===== src/rtl/instr_fetch_if.sv =====
`default_nettype none
// ============================================================================
// Module   : instr_fetch_if
// Purpose  : Bundles the fetch-stage control, program-load and output signals
//            shared between instr_fetch and whatever drives it.
// Modports : master - drives stall/redirect/program-load, observes fetch outputs
//            slave  - the fetch stage itself
// Signals  : stall, redirect, redirect_pc[31:0], ld_en, ld_addr[ADDR_W-1:0],
//            ld_data[31:0], instr[31:0], pc[31:0], pc_plus4[31:0],
//            instr_valid, err
// Revision : 1.0 - initial release
// ============================================================================
interface instr_fetch_if #(
  parameter int MEM_DEPTH = 64,
  parameter int ADDR_W    = $clog2(MEM_DEPTH)
);
  logic              stall;
  logic              redirect;
  logic [31:0]       redirect_pc;
  logic              ld_en;
  logic [ADDR_W-1:0] ld_addr;
  logic [31:0]       ld_data;
  logic [31:0]       instr;
  logic [31:0]       pc;
  logic [31:0]       pc_plus4;
  logic              instr_valid;
  logic              err;

  modport master (
    output stall, redirect, redirect_pc, ld_en, ld_addr, ld_data,
    input  instr, pc, pc_plus4, instr_valid, err
  );

  modport slave (
    input  stall, redirect, redirect_pc, ld_en, ld_addr, ld_data,
    output instr, pc, pc_plus4, instr_valid, err
  );
endinterface
`default_nettype wire


===== src/rtl/instr_fetch.sv =====
`default_nettype none
// ============================================================================
// Module   : instr_fetch
// Purpose  : Instruction fetch stage with an internal program memory that is
//            written through a load port. Fetches one word per unstalled
//            cycle, supports redirects (one-cycle bubble) and halts with a
//            sticky error on a misaligned redirect target.
// Ports    : clk        - clock, rising edge
//            rst        - asynchronous active-high reset
//            bus        - instr_fetch_if.slave (stall/redirect/load inputs,
//                         instr/pc/pc_plus4/instr_valid/err outputs)
// Revision : 1.0 - initial release
// ============================================================================
module instr_fetch #(
  parameter int          MEM_DEPTH = 64,
  parameter logic [31:0] RESET_PC  = 32'h0000_0000
) (
  input  logic clk,
  input  logic rst,
  instr_fetch_if.slave bus
);
  localparam int ADDR_W = $clog2(MEM_DEPTH);

  typedef enum logic [1:0] {
    BOOT = 2'd0,
    RUN  = 2'd1,
    HALT = 2'd2
  } state_t;

  state_t      state, state_nxt;
  logic [31:0] fpc, fpc_nxt;
  logic [31:0] instr_q, instr_nxt;
  logic [31:0] pc_q, pc_nxt;
  logic        valid_q, valid_nxt;
  logic        err_q, err_nxt;

  // Program memory; deliberately not reset so a program can be loaded while
  // the core is held in reset.
  logic [31:0] mem [MEM_DEPTH];

  // Upper fetch-address bits are ignored: fetch wraps around the memory.
  logic [ADDR_W-1:0] fetch_idx;
  logic [31:0]       fetch_word;
  assign fetch_idx  = fpc[ADDR_W+1:2];
  assign fetch_word = mem[fetch_idx];

  // The fetch register samples fetch_word at the same edge as this write,
  // so a colliding load/fetch returns the old word.
  always_ff @(posedge clk) begin
    if (bus.ld_en) begin
      mem[bus.ld_addr] <= bus.ld_data;
    end
  end

  always_ff @(posedge clk or posedge rst) begin
    if (rst) begin
      state   <= BOOT;
      fpc     <= RESET_PC;
      instr_q <= 32'h0000_0000;
      pc_q    <= RESET_PC;
      valid_q <= 1'b0;
      err_q   <= 1'b0;
    end else begin
      state   <= state_nxt;
      fpc     <= fpc_nxt;
      instr_q <= instr_nxt;
      pc_q    <= pc_nxt;
      valid_q <= valid_nxt;
      err_q   <= err_nxt;
    end
  end

  always_comb begin
    state_nxt = state;
    fpc_nxt   = fpc;
    instr_nxt = instr_q;
    pc_nxt    = pc_q;
    valid_nxt = valid_q;
    err_nxt   = err_q;

    unique case (state)
      BOOT: begin
        // Single settling cycle before the first fetch.
        valid_nxt = 1'b0;
        state_nxt = RUN;
      end
      RUN: begin
        if (bus.redirect) begin
          // Redirect wins over stall; the target is fetched next cycle.
          instr_nxt = 32'h0000_0000;
          valid_nxt = 1'b0;
          if (bus.redirect_pc[1:0] != 2'b00) begin
            state_nxt = HALT;
            err_nxt   = 1'b1;
          end else begin
            fpc_nxt = bus.redirect_pc;
          end
        end else if (!bus.stall) begin
          instr_nxt = fetch_word;
          pc_nxt    = fpc;
          valid_nxt = 1'b1;
          fpc_nxt   = fpc + 32'd4;
        end
      end
      HALT: begin
        // Terminal until reset.
        instr_nxt = 32'h0000_0000;
        valid_nxt = 1'b0;
        err_nxt   = 1'b1;
      end
      default: begin
        state_nxt = HALT;
        instr_nxt = 32'h0000_0000;
        valid_nxt = 1'b0;
        err_nxt   = 1'b1;
      end
    endcase
  end

  assign bus.instr       = instr_q;
  assign bus.pc          = pc_q;
  assign bus.pc_plus4    = pc_q + 32'd4;
  assign bus.instr_valid = valid_q;
  assign bus.err         = err_q;

endmodule
`default_nettype wire


===== src/flat_wrapper.sv =====
// flat-port wrapper written by rule: the top's interface ports become plain ports
module instr_fetch_flat 
#(
  parameter int          MEM_DEPTH = 64,
  parameter logic [31:0] RESET_PC  = 32'h0000_0000
)
  (clk, rst, bus_stall, bus_redirect, bus_redirect_pc, bus_ld_en, bus_ld_addr, bus_ld_data, bus_instr, bus_pc, bus_pc_plus4, bus_instr_valid, bus_err);
  instr_fetch_if #(.MEM_DEPTH(MEM_DEPTH)) bus_i ();
  input  logic clk;
  input  logic rst;
  input wire logic [$bits(bus_i.stall)-1:0] bus_stall;
  input wire logic [$bits(bus_i.redirect)-1:0] bus_redirect;
  input wire logic [$bits(bus_i.redirect_pc)-1:0] bus_redirect_pc;
  input wire logic [$bits(bus_i.ld_en)-1:0] bus_ld_en;
  input wire logic [$bits(bus_i.ld_addr)-1:0] bus_ld_addr;
  input wire logic [$bits(bus_i.ld_data)-1:0] bus_ld_data;
  output wire logic [$bits(bus_i.instr)-1:0] bus_instr;
  output wire logic [$bits(bus_i.pc)-1:0] bus_pc;
  output wire logic [$bits(bus_i.pc_plus4)-1:0] bus_pc_plus4;
  output wire logic [$bits(bus_i.instr_valid)-1:0] bus_instr_valid;
  output wire logic [$bits(bus_i.err)-1:0] bus_err;
  assign bus_i.stall = bus_stall;
  assign bus_i.redirect = bus_redirect;
  assign bus_i.redirect_pc = bus_redirect_pc;
  assign bus_i.ld_en = bus_ld_en;
  assign bus_i.ld_addr = bus_ld_addr;
  assign bus_i.ld_data = bus_ld_data;
  assign bus_instr = bus_i.instr;
  assign bus_pc = bus_i.pc;
  assign bus_pc_plus4 = bus_i.pc_plus4;
  assign bus_instr_valid = bus_i.instr_valid;
  assign bus_err = bus_i.err;
  instr_fetch #(.MEM_DEPTH(MEM_DEPTH), .RESET_PC(RESET_PC)) u_core (.clk(clk), .rst(rst), .bus(bus_i));
endmodule

===== config.mk =====
export PLATFORM = ihp-sg13g2
export DESIGN_NAME = instr_fetch_flat
export DESIGN_NICKNAME = d
export VERILOG_FILES = /design/src/rtl/instr_fetch_if.sv /design/src/rtl/instr_fetch.sv /design/src/flat_wrapper.sv
export SDC_FILE = /design/constraint.sdc
export NUM_CORES = 2
export LEC_CHECK = 0
export BUFFER_PORTS_ARGS = -buffer_cell sg13g2_buf_2
export CAP_MARGIN = 30
export CELL_PAD_IN_SITES_DETAIL_PLACEMENT = 1
export CELL_PAD_IN_SITES_GLOBAL_PLACEMENT = 1
export CORE_UTILIZATION = 45
export CTS_CLUSTER_DIAMETER = 60
export DETAILED_ROUTE_END_ITERATION = 6
export GPL_TIMING_DRIVEN = 0
export PLACE_DENSITY_LB_ADDON = 0.1
export SLEW_MARGIN = 15
export SYNTH_ARGS = -nofsm -noshare
export SYNTH_HDL_FRONTEND = slang
export SYNTH_SLANG_ARGS = --single-unit

===== constraint.sdc =====
create_clock -name clk -period 7.9 [get_ports clk]
set_input_delay 1.975 -clock clk [delete_from_list [all_inputs] [get_ports clk]]
set_output_delay 1.975 -clock clk [all_outputs]
set_load 0.02 [all_outputs]

### After elaboration in Yosys (flattened, before gate mapping)

Memories as Yosys holds them, arrays and structs flattened.
Index checks and enable logic that the tools add are counted.

* reductions and logical operators: 7
* add/subtract/negate cells: 2
* equal/unequal tests: 7
* muxes and demuxes: 17
* bitwise logic cells: 4

Operator list (number)
* $mux W32: 5
* $add A32 B3 Y32 const B: 2
* $pmux W32 S2: 1
* $reduce_and A3 Y1: 4
* $mux W1: 7
* $pmux W2 S3: 1
* $mux W2: 2
* $ne A2 B1 Y1 const B: 2
* $ne A2 B2 Y1 const B: 2
* $not A1 Y1: 4
* $ne A3 B3 Y1 const B: 1
* $eq A2 B1 Y1 const B: 1
* $eq A2 B2 Y1 const B: 1
* $logic_not A2 Y1: 1
* $pmux W1 S2: 1
* $reduce_and A2 Y1: 1
* $reduce_bool A2 Y1: 1

* memories: 1
* output and inout port bits: 98
* memory bits (writable): 2048
* word-level logic and storage cells: 44
* flip-flop bits (word level): 100

Memories
* u_core.mem: depth 64, bits a word 32, read ports 1, clocked after Yosys merged registers in 0, write ports 1, line instr_fetch.sv:39 `logic [31:0] mem [MEM_DEPTH];`

### Longest topological paths before layout

* depth in word-level cells: 4
* depth in mapped cells: 11

### Worst setup path after synthesis

No wires, ideal clock.

* path kind: register to output
* start point: register u_core.pc_q[4] (netlist: u_core.bus.pc[4])
* end point: output bus_pc_plus4[31]
* stages on the path, launching flop included: 11
* data required time: 5925 ps
* arrival time: 1538 ps
* setup slack: 4387 ps
* path through: dfrbpq_1 > buf_8 > and4_1 > buf_8 > nand4_1 > buf_4 > nor4_2 > and3_2 > buf_8 > nand4_1 > xnor2_1

* longest elaborated chain between the ends: 1

Ends and longest elaborated chain
* start, declared: line instr_fetch.sv:33 `logic [31:0] pc_q, pc_nxt;`
* start signal, assigned: line instr_fetch.sv:67 `pc_q <= pc_nxt;`
* $add A32 B3 Y32: line instr_fetch.sv:122 `assign bus.pc_plus4 = pc_q + 32'd4;`
* end, declared: line flat_wrapper.sv:19 `output wire logic [$bits(bus_i.pc_plus4)-1:0] bus_pc_plus4;`

Every way passes these cells.

### Worst setup path in the final report

* start point: input bus_redirect
* end point: register u_core.instr_q[10] (netlist: u_core.bus.instr[10])

* longest elaborated chain between the ends: 2
* elaborated cells on any way between the ends: 4

Ends and longest elaborated chain
* start, declared: line flat_wrapper.sv:12 `input wire logic [$bits(bus_i.redirect)-1:0] bus_redirect;`
* $mux W32 / $ne A3 B3 Y1 (equally long branches)
* $pmux W32 S2 / $reduce_and A2 Y1 (equally long branches)
* end signal, assigned: line instr_fetch.sv:66 `instr_q <= instr_nxt;`
* end, declared: line instr_fetch.sv:32 `logic [31:0] instr_q, instr_nxt;`

Several ways; a longest one is shown, not always the timed one.
A chain may end at the register's enable or synchronous reset.

==> impl_metrics.env <==
export IMPL_grt_pass1_wl_um=892000
export IMPL_dr_pass1_iters=5
export IMPL_gr_total_overflow=0
export IMPL_taps=0
export IMPL_grt_max_degree=17
export IMPL_synth_common_cells="mux2_1, dfrbpq_1, mux4_1"
export IMPL_end_kind="register"
export IMPL_io_pins=173
export IMPL_antenna_found_initial=40
export IMPL_cts_tree="built"
export IMPL_gp_congestion=0.539
export IMPL_maxCapViolations=0
export IMPL_layout_drive_gt1_share_pct=11.9
export IMPL_drtIter0Drc=7568
export IMPL_worst_hold_slack_ns=0.270
export IMPL_fmax_ghz=0.199
export IMPL_path_max_fanout=8
export IMPL_p_leak_uw=11.9
export IMPL_final_hold_viol_count=0
export IMPL_crit_type="in2reg"
export IMPL_fillers=22608
export IMPL_r2r_cells=14
export IMPL_clock_skew_ns=0.0145
export IMPL_synth_top_area_cell="dfrbpq_1"
export IMPL_die_area_um2=449000
export IMPL_crit_arrival_ns=5.37
export IMPL_clk_pin_slew_ns=0.02
export IMPL_clock_root_buffer="buf_16"
export IMPL_ir_drop_mv=6.05
export IMPL_postCtsSetupBuffers=0
export IMPL_yosysSeqAreaShare_pct=57.9
export IMPL_powerDensity_nw_per_um2=175
export IMPL_cts_sinks=2148
export IMPL_syn_avg_cell_area_um2=27.0
export IMPL_cts_resized_gates=0
export IMPL_cts_buffer_depth=4
export IMPL_nNetsFinal=10092
export IMPL_start_kind="input port"
export IMPL_reg2reg_to="u_core.bus.instr[12]$_DFFE_PP0P_"
export IMPL_wl_um=710000
export IMPL_period_share_pct=63.8
export IMPL_clock_latency_ns=0.47
export IMPL_cp_slowest_cell="nor3_1"
export IMPL_failed_checks="max-fanout violations"
export IMPL_synth_area_leaders="dfrbpq_1, mux2_1, mux4_1, buf_2, buf_1"
export IMPL_htree_num_levels=6
export IMPL_r2r_slack_ns=3.01
export IMPL_worstPathCellList="buf_4 > or2_1 > buf_2 > or2_1 > buf_2 > buf_4 > buf_1 > nor3_1 > a22oi_1 > nand3_1"
export IMPL_setup_viol=0
export IMPL_slew_violations=0
export IMPL_portBuffers=132
export IMPL_synth_cells=6717
export IMPL_placed_cell_area_um2=204000
export IMPL_start_util_pct=45.3
export IMPL_first_global_vias=71300
export IMPL_final_area_um2=224000
export IMPL_period_needed_ns=5.04
export IMPL_yosysUniqueCellTypes=36
export IMPL_grt_usage_pct=19.7
export IMPL_die_w_um=670
export IMPL_slew_headroom_pct=25.0
export IMPL_wl_per_cell_um=69.7
export IMPL_tns_ns=0
export IMPL_place_hpwl_um=567000
export IMPL_area_delta_synth_final_pct=23.6
export IMPL_cts_buffers=390
export IMPL_drcViolationCount=0
export IMPL_via_per_inst=7.07
export IMPL_outcome="complete, but fails checks"
export IMPL_num_rows=167
export IMPL_cp_data_required_time_ns=8.23
export IMPL_critical_path_max_stage_delay_ns=1.58
export IMPL_die_h_um=670
export IMPL_crit_path_end="u_core.bus.instr[10]$_DFFE_PP0P_"
export IMPL_yosysWarnings=1
export IMPL_drv_fanout=6
export IMPL_tightest_slew_ns=1.88
export IMPL_yosysTopAreaCellShare_pct=57.9
export IMPL_vias=72078
export IMPL_ys_ff_latch=2148
export IMPL_critPathLaunch="bus_redirect"
export IMPL_whs_path_depth=1
export IMPL_coreArea_um2=401000
export IMPL_rsz0062_at_grt="no"
export IMPL_ctsHoldBuffers=0
export IMPL_antenna_left=0
export IMPL_synthFlopType="dfrbpq_1"
export IMPL_hp_class="reg2reg"
export IMPL_syn_area_um2=182000
export IMPL_synth_most_common_cell="mux2_1"
export IMPL_r2r_start="u_core.fpc[4]$_DFFE_PP0P_"
==> metal layers <==
metal / routed length, um / GRT usage [%]
Metal3: 330000 / 33.2
Metal5: 13900 / 1.32
Metal4: 63000 / 3.78
Metal2: 303000 / 41.1
==> kinds of logic after synthesis <==
logic type	share of synthesized area [%]
mux	32.4
flops	57.9
buf+inv	4.50
simple gates	3.13
compound gates	1.85
xor+xnor	0.232
other cells	0.00400
==> worst max-delay path: cells and delay by family <==
family | cells | cell delay (ns)
buffers and inverters | 5 | 0.90
AND/OR/NAND/NOR | 4 | 1.90
AO/OA/AOI/OAI | 1 | 0.55
==> where the power goes <==
| part | total [uW] | switching (uW) | internal (uW) |
|---|---|---|---|
| clock | 11800 | 3940 | 7820 |
| sequential | 17200 | 572 | 16700 |
| combinational | 10200 | 5900 | 4310 |
==> registers in the layout, summed over array words and instances (netlist names) <==
signal,flops
u_core.fpc,32
u_core.mem,2048
u_core.bus.err,1
u_core.bus.instr_valid,1
u_core.state,2
u_core.bus.instr,32
u_core.bus.pc,32
==> cell type report <==
class | count | area (um^2) | area share [%]
antenna | 23 | 125 | 0.0558
multi-input combinational | 3691 | 68200 | 30.4
tie | 2048 | 14900 | 6.62
clock buffer | 432 | 19100 | 8.52
timing repair buffer | 861 | 7970 | 3.55
inverter | 28 | 154 | 0.0687
clock inverter | 108 | 766 | 0.341
buffer | 849 | 8010 | 3.57
sequential | 2148 | 105000 | 46.9
==> cell usage in the layout, fill, tap and decap left out, drive strengths merged <==
| cell | count |
|---|---|
| a21o | 11 |
| a21oi | 45 |
| a221oi | 26 |
| a22oi | 98 |
| and2 | 37 |
| and3 | 10 |
| and4 | 10 |
| antennanp | 23 |
| buf | 2142 |
| dfrbpq | 2148 |
| inv | 136 |
| mux2 | 2184 |
| mux4 | 502 |
| nand2 | 162 |
| nand2b | 77 |
| nand3 | 77 |
| nand3b | 8 |
| nand4 | 61 |
| nor2 | 116 |
| nor2b | 19 |
| nor3 | 27 |
| nor4 | 19 |
| o21ai | 151 |
| or2 | 17 |
| or3 | 1 |
| or4 | 4 |
| tiehi | 2048 |
| xnor2 | 20 |
| xor2 | 9 |
==> through the flow <==
step / std cells / util [%] / worst slack [ns] / power [uW]
floorplan: 8764 / - / 4.00 / 22100
global placement: 8896 / 49.3 / 2.34 / 26000
detailed placement: 9624 / 51.0 / 2.56 / 27200
CTS: 10164 / 56.0 / 3.12 / 38800
global route: 10176 / 56.0 / 2.95 / 39700
finish: 10188 / 56.0 / 2.86 / 39200
==> worst min path at each step <==
stage	start	end
2_1_floorplan	u_core.fpc[0]$_DFFE_PP0P_	u_core.fpc[0]$_DFFE_PP0P_
3_3_place_gp	u_core.fpc[1]$_DFFE_PP0P_	u_core.fpc[1]$_DFFE_PP0P_
3_5_place_dp	u_core.fpc[0]$_DFFE_PP0P_	u_core.fpc[0]$_DFFE_PP0P_
4_1_cts	u_core.fpc[0]$_DFFE_PP0P_	u_core.fpc[0]$_DFFE_PP0P_
5_1_grt	u_core.fpc[0]$_DFFE_PP0P_	u_core.fpc[0]$_DFFE_PP0P_
6_report	u_core.fpc[0]$_DFFE_PP0P_	u_core.fpc[0]$_DFFE_PP0P_
(Power assumes the default switching activity.)
